<file path="src/rtl/csa_accumulator.sv">
// csa_accumulator
// Sequential multi-operand accumulator using carry-save compression.
// Each accepted operand is folded into a redundant (sum, carry) pair in
// one cycle without carry propagation. The final operand of a packet
// starts a chunked carry-propagate resolve, CHUNK bits per cycle. The
// binary result is then presented on a valid/ready output.
//
// Ports:
//   iClk    - clock, all state on rising edge
//   iRstN   - asynchronous active-low reset
//   iValid  - operand valid
//   oReady  - block can accept an operand (registered)
//   iData   - unsigned operand, zero-extended to ACC_WIDTH
//   iLast   - final operand of packet, sampled only on an accepted beat
//   oValid  - oResult valid (registered)
//   iReady  - downstream accepts result
//   oResult - packet sum modulo 2^ACC_WIDTH (registered)
//
// ACC_WIDTH must be >= WIDTH and an integer multiple of CHUNK.
module csa_accumulator #(
  parameter int WIDTH     = 8,
  parameter int ACC_WIDTH = 16,
  parameter int CHUNK     = 4
) (
  input  logic                 iClk,
  input  logic                 iRstN,
  input  logic                 iValid,
  output logic                 oReady,
  input  logic [WIDTH-1:0]     iData,
  input  logic                 iLast,
  output logic                 oValid,
  input  logic                 iReady,
  output logic [ACC_WIDTH-1:0] oResult
);

  localparam int R    = ACC_WIDTH / CHUNK;
  localparam int IDXW = (R > 1) ? $clog2(R) : 1;

  typedef enum logic [1:0] {ACCUM, RESOLVE, OUTPUT} state_t;

  state_t               state;
  logic [ACC_WIDTH-1:0] sreg;
  logic [ACC_WIDTH-1:0] creg;
  logic [ACC_WIDTH-1:0] dext;
  logic [ACC_WIDTH-1:0] snext;
  logic [ACC_WIDTH-1:0] cnext;
  logic [IDXW-1:0]      idx;
  logic                 carry;
  logic [CHUNK-1:0]     schunk;
  logic [CHUNK-1:0]     cchunk;
  logic [CHUNK:0]       csum;
  logic                 ready_q;
  logic                 valid_q;
  logic [ACC_WIDTH-1:0] result_q;
  logic                 accept;

  // Carry-save step: a 3:2 compression of (S, C, D). The majority term is
  // shifted up one bit and its MSB is dropped, which gives modulo
  // 2^ACC_WIDTH wrap for free.
  always_comb begin
    dext   = ACC_WIDTH'(iData);
    snext  = sreg ^ creg ^ dext;
    cnext  = ((sreg & creg) | (sreg & dext) | (creg & dext)) << 1;
    accept = iValid & ready_q & (state == ACCUM);
  end

  // Select the chunk being resolved this cycle and add it with the carry
  // from the previous chunk. The top bit of csum is the chunk carry-out.
  always_comb begin
    schunk = '0;
    cchunk = '0;
    for (int k = 0; k < R; k++) begin
      if (idx == IDXW'(k)) begin
        schunk = sreg[k*CHUNK +: CHUNK];
        cchunk = creg[k*CHUNK +: CHUNK];
      end
    end
    csum = {1'b0, schunk} + {1'b0, cchunk} + {{CHUNK{1'b0}}, carry};
  end

  // Control FSM with registered handshake outputs. oReady is computed one
  // cycle ahead so it never depends combinationally on iValid/iReady, and
  // it comes up on the first edge after reset is released.
  always_ff @(posedge iClk or negedge iRstN) begin
    if (!iRstN) begin
      state    <= ACCUM;
      sreg     <= '0;
      creg     <= '0;
      idx      <= '0;
      carry    <= 1'b0;
      ready_q  <= 1'b0;
      valid_q  <= 1'b0;
      result_q <= '0;
    end else begin
      case (state)
        ACCUM: begin
          ready_q <= 1'b1;
          if (accept) begin
            sreg <= snext;
            creg <= cnext;
            if (iLast) begin
              state   <= RESOLVE;
              idx     <= '0;
              carry   <= 1'b0;
              ready_q <= 1'b0;
            end
          end
        end
        RESOLVE: begin
          for (int k = 0; k < R; k++) begin
            if (idx == IDXW'(k)) begin
              result_q[k*CHUNK +: CHUNK] <= csum[CHUNK-1:0];
            end
          end
          carry <= csum[CHUNK];
          // The carry out of the top chunk is discarded by the modulo wrap.
          if (idx == IDXW'(R - 1)) begin
            state   <= OUTPUT;
            valid_q <= 1'b1;
          end else begin
            idx <= idx + IDXW'(1);
          end
        end
        OUTPUT: begin
          if (iReady) begin
            sreg    <= '0;
            creg    <= '0;
            valid_q <= 1'b0;
            ready_q <= 1'b1;
            state   <= ACCUM;
          end
        end
        default: begin
          state <= ACCUM;
        end
      endcase
    end
  end

  assign oReady  = ready_q;
  assign oValid  = valid_q;
  assign oResult = result_q;

endmodule

</file>
<file path="config.mk">
export PLATFORM = ihp-sg13g2
export DESIGN_NAME = csa_accumulator
export DESIGN_NICKNAME = d
export VERILOG_FILES = /design/src/rtl/csa_accumulator.sv
export SDC_FILE = /design/constraint.sdc
export NUM_CORES = 1
export LEC_CHECK = 0
export BUFFER_PORTS_ARGS = -buffer_cell sg13g2_buf_2
export CAP_MARGIN = 25
export CORE_ASPECT_RATIO = 0.6
export CORE_MARGIN = 20
export CORE_UTILIZATION = 35
export DETAILED_ROUTE_END_ITERATION = 6
export PLACE_DENSITY = 0.54
export SLEW_MARGIN = 20
export SYNTH_ARGS = -nofsm -noshare
export SYNTH_HDL_FRONTEND = slang
export SYNTH_SLANG_ARGS = --single-unit
</file>
<file path="constraint.sdc">
create_clock -name iClk -period 1.93 [get_ports iClk]
set_input_delay 0.2895 -clock iClk [delete_from_list [all_inputs] [get_ports iClk]]
set_output_delay 0.2895 -clock iClk [all_outputs]
set_load 0.02 [all_outputs]
</file>
==> results.sh, run 1 <==
export IMPL_numCtsBuffers=9
export IMPL_tap_cells=0
export IMPL_layout_drive_gt1_share=0.1181
export IMPL_worstPathRequired_ns=1.99
export IMPL_start_kind="flip-flop"
export IMPL_finish_utilization=0.4071
export IMPL_criticalPathCategory="reg -> reg"
export IMPL_synth_top_area_frac=0.4926
export IMPL_drtPass1Iterations=4
export IMPL_die_width_um=199.9
export IMPL_grt_overflow=0
export IMPL_hold_viol_final=0
export IMPL_coreArea_um2=14460
export IMPL_route_antenna_remaining_nets=0
export IMPL_worstSetupEndpointType="flip-flop"
export IMPL_grt_first_pass_wirelength_um=16830
export IMPL_power_density_nw_per_um2=797.1
export IMPL_grt_pass1_vias=2467
export IMPL_max_slew_margin=0.8527
export IMPL_fin_skew_ns=0.004116
export IMPL_wl_per_cell_um=30.45
export IMPL_cts_resized=0
export IMPL_synth_seq_cells=54
export IMPL_cts_tree="done"
export IMPL_hp_class="in -> reg"
export IMPL_ir_drop_uv=7013
export IMPL_clock_path_buffers=2
export IMPL_antenna_found_initial=0
export IMPL_dp_hpwl_um=8674
export IMPL_period_needed_ns=1.806
export IMPL_grt_max_degree=9
export IMPL_area_delta_synth_final_pct=9.595
export IMPL_wl_metal3_um=6342
export IMPL_nFillCells=907
export IMPL_metal4WireLength_um=153
export IMPL_drv_slew=0
export IMPL_rsz0062_at_grt="no"
export IMPL_die_height_um=136.0
export IMPL_die_area_um2=27180
export IMPL_grt_usage=0.05685
export IMPL_drc=0
export IMPL_maxCapViolations=0
export IMPL_cts_setup_buffers=0
export IMPL_cts_sinks=54
export IMPL_synth_area_um2=5371
export IMPL_antenna_cells=0
export IMPL_h_tree_depth=3
export IMPL_ys_seq_area_frac=0.4926
export IMPL_clk_pin_slew_ns=0.03
export IMPL_worst_slew_pin_slew_ns=0.3693
export IMPL_nets=377
export IMPL_ctsHoldBuffers=0
export IMPL_drv_fanout=0
export IMPL_gp_congestion=0.4894
export IMPL_finalSetupViolations=0
export IMPL_ys_types=31
export IMPL_yosys_top_cells_area="dfrbpq_1, o21ai_1, nand2_1"
export IMPL_crit_fanout=8
export IMPL_clk_latency_ns=0.18
export IMPL_via_count=2398
export IMPL_io_pins=31
export IMPL_outcome="finished, final reports clean"
export IMPL_drtIter0Drc=105
export IMPL_postSynthCellCount=311
export IMPL_yosysWarningCount=1
export IMPL_timing_setup_tns_ns=0
export IMPL_syn_nets=324
export IMPL_viasPerCell=6.588
export IMPL_p_leak_nw=561.7
export IMPL_start_util=0.3715
export IMPL_critical_path_arrival_ns=1.86
export IMPL_root_buffer="buf_8"
export IMPL_wl_um=11080
export IMPL_max_freq_mhz=553.7
export IMPL_io_buffer_count=30
export IMPL_wl_metal2_um=4587
export IMPL_yosys_area_top_type="dfrbpq_1"
export IMPL_min_period_over_period=0.9357
export IMPL_syn_mean_instance_area_um2=17.27
export IMPL_rows=24
==> synth_stat cells <==
master,n
a21oi_1,13
nor2b_2,1
xor2_1,3
dfrbpq_1,54
or2_1,2
mux4_1,7
buf_1,9
nor2_2,1
nand2_1,44
a22oi_1,6
inv_1,5
mux2_1,12
nand4_1,8
nand3_1,10
nand2b_1,3
and3_1,1
xnor2_1,18
or4_1,1
nor4_2,1
buf_4,1
and2_1,3
buf_2,4
nor3_1,6
a21o_1,3
buf_16,1
o21ai_1,47
nor2b_1,2
a221oi_1,2
nor2_1,37
buf_8,1
nand3b_1,5
==> kinds of logic after synthesis <==
logic type	share of synthesized area
compound gates	0.1260
flops	0.4926
mux	0.09021
xor+xnor	0.05676
simple gates	0.1949
buf+inv	0.03953
==> registers in the layout, indices dropped and copies added, names as in the netlist <==
name	flops
oValid	1
state	2
sreg	16
oResult	16
idx	2
creg	15
carry	1
oReady	1
==> final cells by class <==
class | instances | area, um2 | area share
clock buffer | 9 | 212.3 | 0.03607
clock inverter | 2 | 10.89 | 0.001850
inverter | 5 | 27.22 | 0.004624
multi-input combinational | 236 | 2513 | 0.4269
sequential | 54 | 2645 | 0.4494
timing repair buffer | 58 | 477.2 | 0.08107
==> final timing paths <==
path                                              from  cells after the start  slack, ns                       to
worst max-delay path                idx[0]$_DFFE_PN0P_                      7       0.12  oResult[15]$_DFFE_PN0P_
worst min-delay path                             iLast                      2       0.27       idx[1]$_DFFE_PN0P_
worst max register to register      idx[0]$_DFFE_PN0P_                      7       0.12  oResult[15]$_DFFE_PN0P_
worst min register to register  oResult[8]$_DFFE_PN0P_                      2       0.28   oResult[8]$_DFFE_PN0P_
max in group asynchronous                        iRstN                      3       1.10       oReady$_DFFE_PN0P_
min in group asynchronous                        iRstN                      1       0.32  oResult[12]$_DFFE_PN0P_
==> worst max-delay path, stage by stage (launching register included) <==
cell and delay (ns):
dfrbpq_1 0.41, buf_1 0.18, buf_1 0.17, nor2b_1 0.10, a221oi_1 0.29, or4_1 0.28, nand4_1 0.18, nand3_1 0.06
==> cells in the final DEF (no fill, tap or decap), drive strengths merged, types with 8 or more instances in the layout <==
cell / Yosys / layout
xnor2: 18 / 18
mux2: 12 / 12
dfrbpq: 54 / 54
a21oi: 13 / 13
nand2: 44 / 44
nand4: 8 / 8
buf: 16 / 67
nor2: 38 / 38
nand3: 10 / 10
o21ai: 47 / 47
==> power by group <==
| group | switching (W) | internal, W | total, W |
|---|---|---|---|
| Combinational | 0.000959 | 0.000753 | 0.00171 |
| Clock | 0.000280 | 0.000347 | 0.000627 |
| Sequential | 0.000278 | 0.00208 | 0.00235 |
==> metrics by stage <==
stage          area (um2)  hold WS (ns)  setup slack, ns  std cells  total power (W)
6_report             5886        0.2745           0.1241        364         0.004692
5_1_grt              5886        0.2728          0.03408        364         0.004966
3_3_place_gp         5663        0.2744           0.3531        353         0.004060
3_5_place_dp         5663        0.2802           0.2342        353         0.004081
4_1_cts              5886        0.2656           0.1813        364         0.004723
2_1_floorplan        5371        0.2721           0.7401        311         0.003600
==> metal layers <==
| layer | part of all wire | track usage |
|---|---|---|
| Metal2 | 0.41 | 0.1089 |
| Metal3 | 0.57 | 0.1167 |
| Metal4 | 0.014 | 0 |
| Metal5 | 0 | 0 |
Power figures use the tool's default switching activity.
==> run 2, diff against run 1 <==
ABC_AREA = 1   (was unset)
clock period = 1.75 ns   (was 1.93 ns; I/O delays follow)
==> run 2 against run 1 <==
  * Clock power up 8.3%
  * Synthesized cell count rose by 4.8%
  * Critical endpoint is now oResult[2]$_DFFE_PN0P_
  * Critical path depth grew 3
  * Flip-flop and latch count stayed put
  * Largest cell class unchanged
  * Worst hold slack lost 0.035 ns
==> results.sh, run 2 <==
export IMPL_outcome="finished, final reports clean"
export IMPL_drtIter0Drc=88
export IMPL_grt_usage=0.05580
export IMPL_die_area_um2=25350
export IMPL_max_freq_mhz=637.2
export IMPL_drtPass1Iterations=4
export IMPL_cts_resized=0
export IMPL_io_buffer_count=30
export IMPL_use_metal3=0.1164
export IMPL_via_count=2291
export IMPL_power_density_nw_per_um2=943.2
export IMPL_start_util=0.3699
export IMPL_timing_hold_ws_ns=0.2393
export IMPL_syn_mean_instance_area_um2=15.01
export IMPL_dp_slack_ns=0.2143
export IMPL_die_width_um=192.7
export IMPL_grt_pass1_vias=2454
export IMPL_ir_drop_uv=4362
export IMPL_maxCapViolations=0
export IMPL_dp_hpwl_um=8059
export IMPL_numCtsBuffers=9
export IMPL_synth_commonest_cells="dfrbpq_1, nand2_1, o21ai_1"
export IMPL_crit_fanout=7
export IMPL_layout_setup_ws_ns=0.1807
export IMPL_min_period_over_period=0.8968
export IMPL_worstSetupEndpointType="flip-flop"
export IMPL_coreArea_um2=13230
export IMPL_yosys_top_cells_area="dfrbpq_1, o21ai_1, nand2_1"
export IMPL_nets=391
export IMPL_cts_tree="done"
export IMPL_tap_cells=0
export IMPL_drv_fanout=0
export IMPL_gp_congestion=0.4877
export IMPL_grt_overflow=0
export IMPL_area_delta_synth_final_pct=11.38
export IMPL_final_seq_area_um2=2645
export IMPL_synth_compound_area_frac=0.1824
export IMPL_metal4WireLength_um=85
export IMPL_drv_slew=0
export IMPL_max_slew_margin=0.8949
export IMPL_synth_xor_area_frac=0.01780
export IMPL_period_needed_ns=1.569
export IMPL_h_tree_depth=3
export IMPL_worstPathRequired_ns=1.79
export IMPL_worst_slew_pin_slew_ns=0.2635
export IMPL_viasPerCell=6.061
export IMPL_yosys_area_top_type="dfrbpq_1"
export IMPL_die_height_um=131.6
export IMPL_io_pins=31
export IMPL_fin_skew_ns=0.004108
export IMPL_wl_um=10030
export IMPL_antenna_cells=0
export IMPL_rsz0062_at_grt="no"
export IMPL_yosysWarningCount=1
export IMPL_yosysMostFrequentCell="dfrbpq_1"
export IMPL_synthMuxAreaShare=0
export IMPL_grt_use_metal2=0.1046
export IMPL_p_leak_nw=508.1
export IMPL_root_buffer="buf_8"
export IMPL_layout_drive_gt1_share=0.1455
export IMPL_timing_setup_tns_ns=0
export IMPL_clock_path_buffers=2
export IMPL_criticalPathCategory="reg -> reg"
export IMPL_ys_seq_area_frac=0.5406
export IMPL_finish_utilization=0.4120
export IMPL_clk_latency_ns=0.18
export IMPL_synth_comb_area_leader="simple AND/OR/NAND/NOR gates"
export IMPL_layout_commonest_cell="dfrbpq_1"
export IMPL_critical_path_arrival_ns=1.61
export IMPL_ys_types=24
export IMPL_use_metal4=0
export IMPL_synth_area_um2=4893
export IMPL_grt_first_pass_wirelength_um=15690
export IMPL_hold_viol_final=0
export IMPL_wl_metal3_um=5611
export IMPL_ctsHoldBuffers=0
export IMPL_layout_common_cells="dfrbpq_1, nand2_1, o21ai_1"
export IMPL_hp_class="in -> reg"
export IMPL_cts_setup_buffers=0
export IMPL_finalSetupViolations=0
export IMPL_nFillCells=839
export IMPL_antenna_found_initial=0
export IMPL_wl_metal2_um=4321
export IMPL_grt_max_degree=9
export IMPL_route_antenna_remaining_nets=0
export IMPL_clk_pin_slew_ns=0.03
export IMPL_drc=0
export IMPL_start_kind="flip-flop"
export IMPL_wl_per_cell_um=26.54
export IMPL_synth_simple_area_share=0.1976
export IMPL_postSynthCellCount=326
export IMPL_synth_seq_cells=54
export IMPL_synth_top_area_frac=0.5406
export IMPL_top_usage_layer="Metal3"
export IMPL_ys_flop_type="dfrbpq_1"
export IMPL_syn_nets=339
export IMPL_cts_sinks=54
export IMPL_rows=23
export IMPL_multi_input_area_um2=1947
[run 2: cells by family (layout without fill, tap and decap cells)]
family | Yosys count | in the layout
flops | 54 | 54
xor+xnor | 6 | 6
buf+inv | 49 | 101
simple gates | 121 | 121
compound gates | 96 | 96
[run 2: report_power, final]
part           switching [W]  internal (W)
Sequential          0.000251       0.00241
Clock               0.000297      0.000382
Combinational        0.00121      0.000593
[run 2: cell type report]
class | instances | share of cell area
clock inverters | 2 | 0.001997
inverters | 43 | 0.04394
multi-input cells | 223 | 0.3572
flip-flops and latches | 54 | 0.4854
clock buffers | 9 | 0.03895
repair buffers | 47 | 0.07257
[run 2: worst paths after layout]
check,from,cells past startpoint,to,slack (ns)
min in group asynchronous,iRstN,1,oResult[11]$_DFFE_PN0P_,0.34
max,idx[0]$_DFFE_PN0P_,10,oResult[2]$_DFFE_PN0P_,0.18
min,iReady,2,state[1]$_DFFE_PN0P_,0.24
min reg2reg,oResult[3]$_DFFE_PN0P_,2,oResult[3]$_DFFE_PN0P_,0.30
max reg2reg,idx[0]$_DFFE_PN0P_,10,oResult[2]$_DFFE_PN0P_,0.18
max in group asynchronous,iRstN,3,creg[7]$_DFFE_PN0P_,0.91
[run 2: per-layer routing]
metal,up-vias,part of all wire
Metal1,1225,-
Metal2,1036,0.43
Metal3,26,0.56
Metal4,4,0.0085
Metal5,-,0.0012
[run 2: critical path, stage by stage (launching register included)]
cell      delay (ns)
dfrbpq_1        0.26
inv_2           0.09
nand2_2         0.09
inv_2           0.07
nand2_1         0.04
nand2_1         0.05
nor2_1          0.12
xnor2_1         0.12
o21ai_1         0.21
xnor2_1         0.26
a21oi_1         0.12
[run 2: through the flow]
step           instance area, um2  power, W  instances
3_3_place_gp                 5227  0.004486        367
4_1_cts                      5450  0.005182        378
6_report                     5450  0.005141        378
3_5_place_dp                 5227  0.004499        367
2_1_floorplan                4893  0.003853        326
5_1_grt                      5450  0.005474        378
==> run 3, diff against run 2 <==
RECOVER_POWER = 50   (was unset)
==> run 3 against run 2 <==
  * Register-to-register slack improved by 0.02 ns
  * Total power fell by 0.93%
  * Worst hold slack barely moved
  * Largest power group unchanged
  * Die area did not move
  * Critical path depth did not move
  * Non-clock buffer count did not move
  * Combinational power fell by 3%
==> results.sh, run 3 (synthesized netlist as in run 2, its figures left out) <==
export IMPL_outcome="finished, final reports clean"
export IMPL_crit_fanout=7
export IMPL_max_freq_mhz=645.9
export IMPL_die_area_um2=25350
export IMPL_max_slew_margin=0.8950
export IMPL_hp_class="in -> reg"
export IMPL_grt_first_pass_wirelength_um=15690
export IMPL_drc=0
export IMPL_route_antenna_remaining_nets=0
export IMPL_worstPathCellList="inv_2 > nand2_2 > inv_2 > nand2_1 > nand2_1 > nor2_1 > xnor2_1 > o21ai_1 > xnor2_1 > a21oi_1"
export IMPL_multi_input_area_um2=1947
export IMPL_worstPathRequired_ns=1.79
export IMPL_ctsHoldBuffers=0
export IMPL_dp_hpwl_um=8059
export IMPL_area_delta_synth_final_pct=10.68
export IMPL_timing_setup_tns_ns=0
export IMPL_ir_drop_uv=4349
export IMPL_worstSetupEndpointType="flip-flop"
export IMPL_crit_path_max_incr_delay_ns=0.26
export IMPL_layout_commonest_cell="dfrbpq_1"
export IMPL_min_period_over_period=0.8847
export IMPL_cts_setup_buffers=0
export IMPL_critical_path_slowest_cell="dfrbpq_1"
export IMPL_crit_family="XOR/XNOR gates"
export IMPL_criticalPathCategory="reg -> reg"
export IMPL_via_count=2268
export IMPL_wl_per_cell_um=26.56
export IMPL_viasPerCell=6.000
export IMPL_grt_overflow=0
export IMPL_cts_sinks=54
export IMPL_cts_resized=0
export IMPL_grt_pass1_vias=2454
export IMPL_rsz0062_at_grt="no"
export IMPL_clk_latency_ns=0.18
export IMPL_root_buffer="buf_8"
export IMPL_grt_max_degree=9
export IMPL_fin_skew_ns=0.003788
export IMPL_drtIter0Drc=92
export IMPL_crit_buf_inv=2
export IMPL_cts_tree="done"
export IMPL_dpl_cell_area_um2=5227
export IMPL_clock_path_buffers=2
export IMPL_die_width_um=192.7
export IMPL_h_tree_depth=3
export IMPL_maxCapViolations=0
export IMPL_io_buffer_count=30
export IMPL_worst_slew_pin_slew_ns=0.2634
export IMPL_start_kind="flip-flop"
export IMPL_finalSetupViolations=0
export IMPL_coreArea_um2=13230
export IMPL_antenna_cells=0
export IMPL_die_height_um=131.6
export IMPL_io_pins=31
export IMPL_start_util=0.3699
export IMPL_antenna_found_initial=0
export IMPL_stdcell_area_um2=5416
export IMPL_critical_path_arrival_ns=1.59
export IMPL_p_leak_nw=508.4
export IMPL_drv_slew=0
export IMPL_wl_um=10040
export IMPL_rows=23
export IMPL_tap_cells=0
export IMPL_period_needed_ns=1.548
export IMPL_power_density_nw_per_um2=940.4
export IMPL_drv_fanout=0
export IMPL_clk_pin_slew_ns=0.03
export IMPL_numCtsBuffers=9
export IMPL_nFillCells=844
export IMPL_hold_viol_final=0
export IMPL_rrSetupSlack_ns=0.20
export IMPL_gp_congestion=0.4877
export IMPL_layout_common_cells="dfrbpq_1, nand2_1, o21ai_1"
export IMPL_final_seq_area_um2=2645
export IMPL_drtPass1Iterations=4
export IMPL_nets=391
export IMPL_grt_usage=0.05580
export IMPL_layout_drive_gt1_share=0.09524
export IMPL_timing_hold_ws_ns=0.2396
run 3: cell count changes in the layout (fill, tap and decap cells not counted):
cell   delta
buf_1    +19
buf_2    -19
run 3: power by group:
| group | total (W) | switching (W) | internal [W] |
|---|---|---|---|
| combinational | 0.00176 | 0.00121 | 0.000556 |
| sequential | 0.00265 | 0.000247 | 0.00241 |
| clock | 0.000678 | 0.000296 | 0.000382 |
| total | 0.00509 | 0.00175 | 0.00334 |
run 3: layout make-up:
type,count,area share
multi-input cells,223,0.3595
flip-flops and latches,54,0.4884
repair buffers,47,0.06667
clock buffers,9,0.03920
inverters,43,0.04422
clock inverters,2,0.002010
run 3: path summary, 6_finish.rpt:
kind                                    startpoint                      end  cells past startpoint
max                             idx[0]$_DFFE_PN0P_   oResult[2]$_DFFE_PN0P_                     10
min                                         iReady     state[1]$_DFFE_PN0P_                      2
max reg2reg                     idx[0]$_DFFE_PN0P_   oResult[2]$_DFFE_PN0P_                     10
min reg2reg                oResult[11]$_DFFE_PN0P_  oResult[11]$_DFFE_PN0P_                      2
max in group asynchronous                    iRstN      creg[7]$_DFFE_PN0P_                      3
min in group asynchronous                    iRstN       idx[1]$_DFFE_PN0P_                      1
run 3: worst register-to-register path, stage delays in order (launching register included):
cell and delay [ns]:
dfrbpq_1 0.26, inv_2 0.09, nand2_2 0.09, inv_2 0.07, nand2_1 0.04, nand2_1 0.05
nor2_1 0.12, xnor2_1 0.12, o21ai_1 0.21, xnor2_1 0.25, a21oi_1 0.12
run 3: routing by layer:
layer / part of all wire / wire length (um) / global-route usage
Metal5: 0.00040 / 4 / 0
Metal4: 0.0086 / 86 / 0
Metal3: 0.56 / 5592 / 0.1164
Metal2: 0.43 / 4356 / 0.1046
run 3: per-stage QoR:
step | utilization | instances | worst slack [ns] | total power, W
floorplan | - | 326 | 0.5240 | 0.003853
global placement | 0.3951 | 367 | 0.2275 | 0.004486
detailed placement | 0.3951 | 367 | 0.2143 | 0.004499
CTS | 0.4120 | 378 | 0.2034 | 0.005182
finish | 0.4094 | 378 | 0.2018 | 0.005093
global route | 0.4094 | 378 | 0.02171 | 0.005436
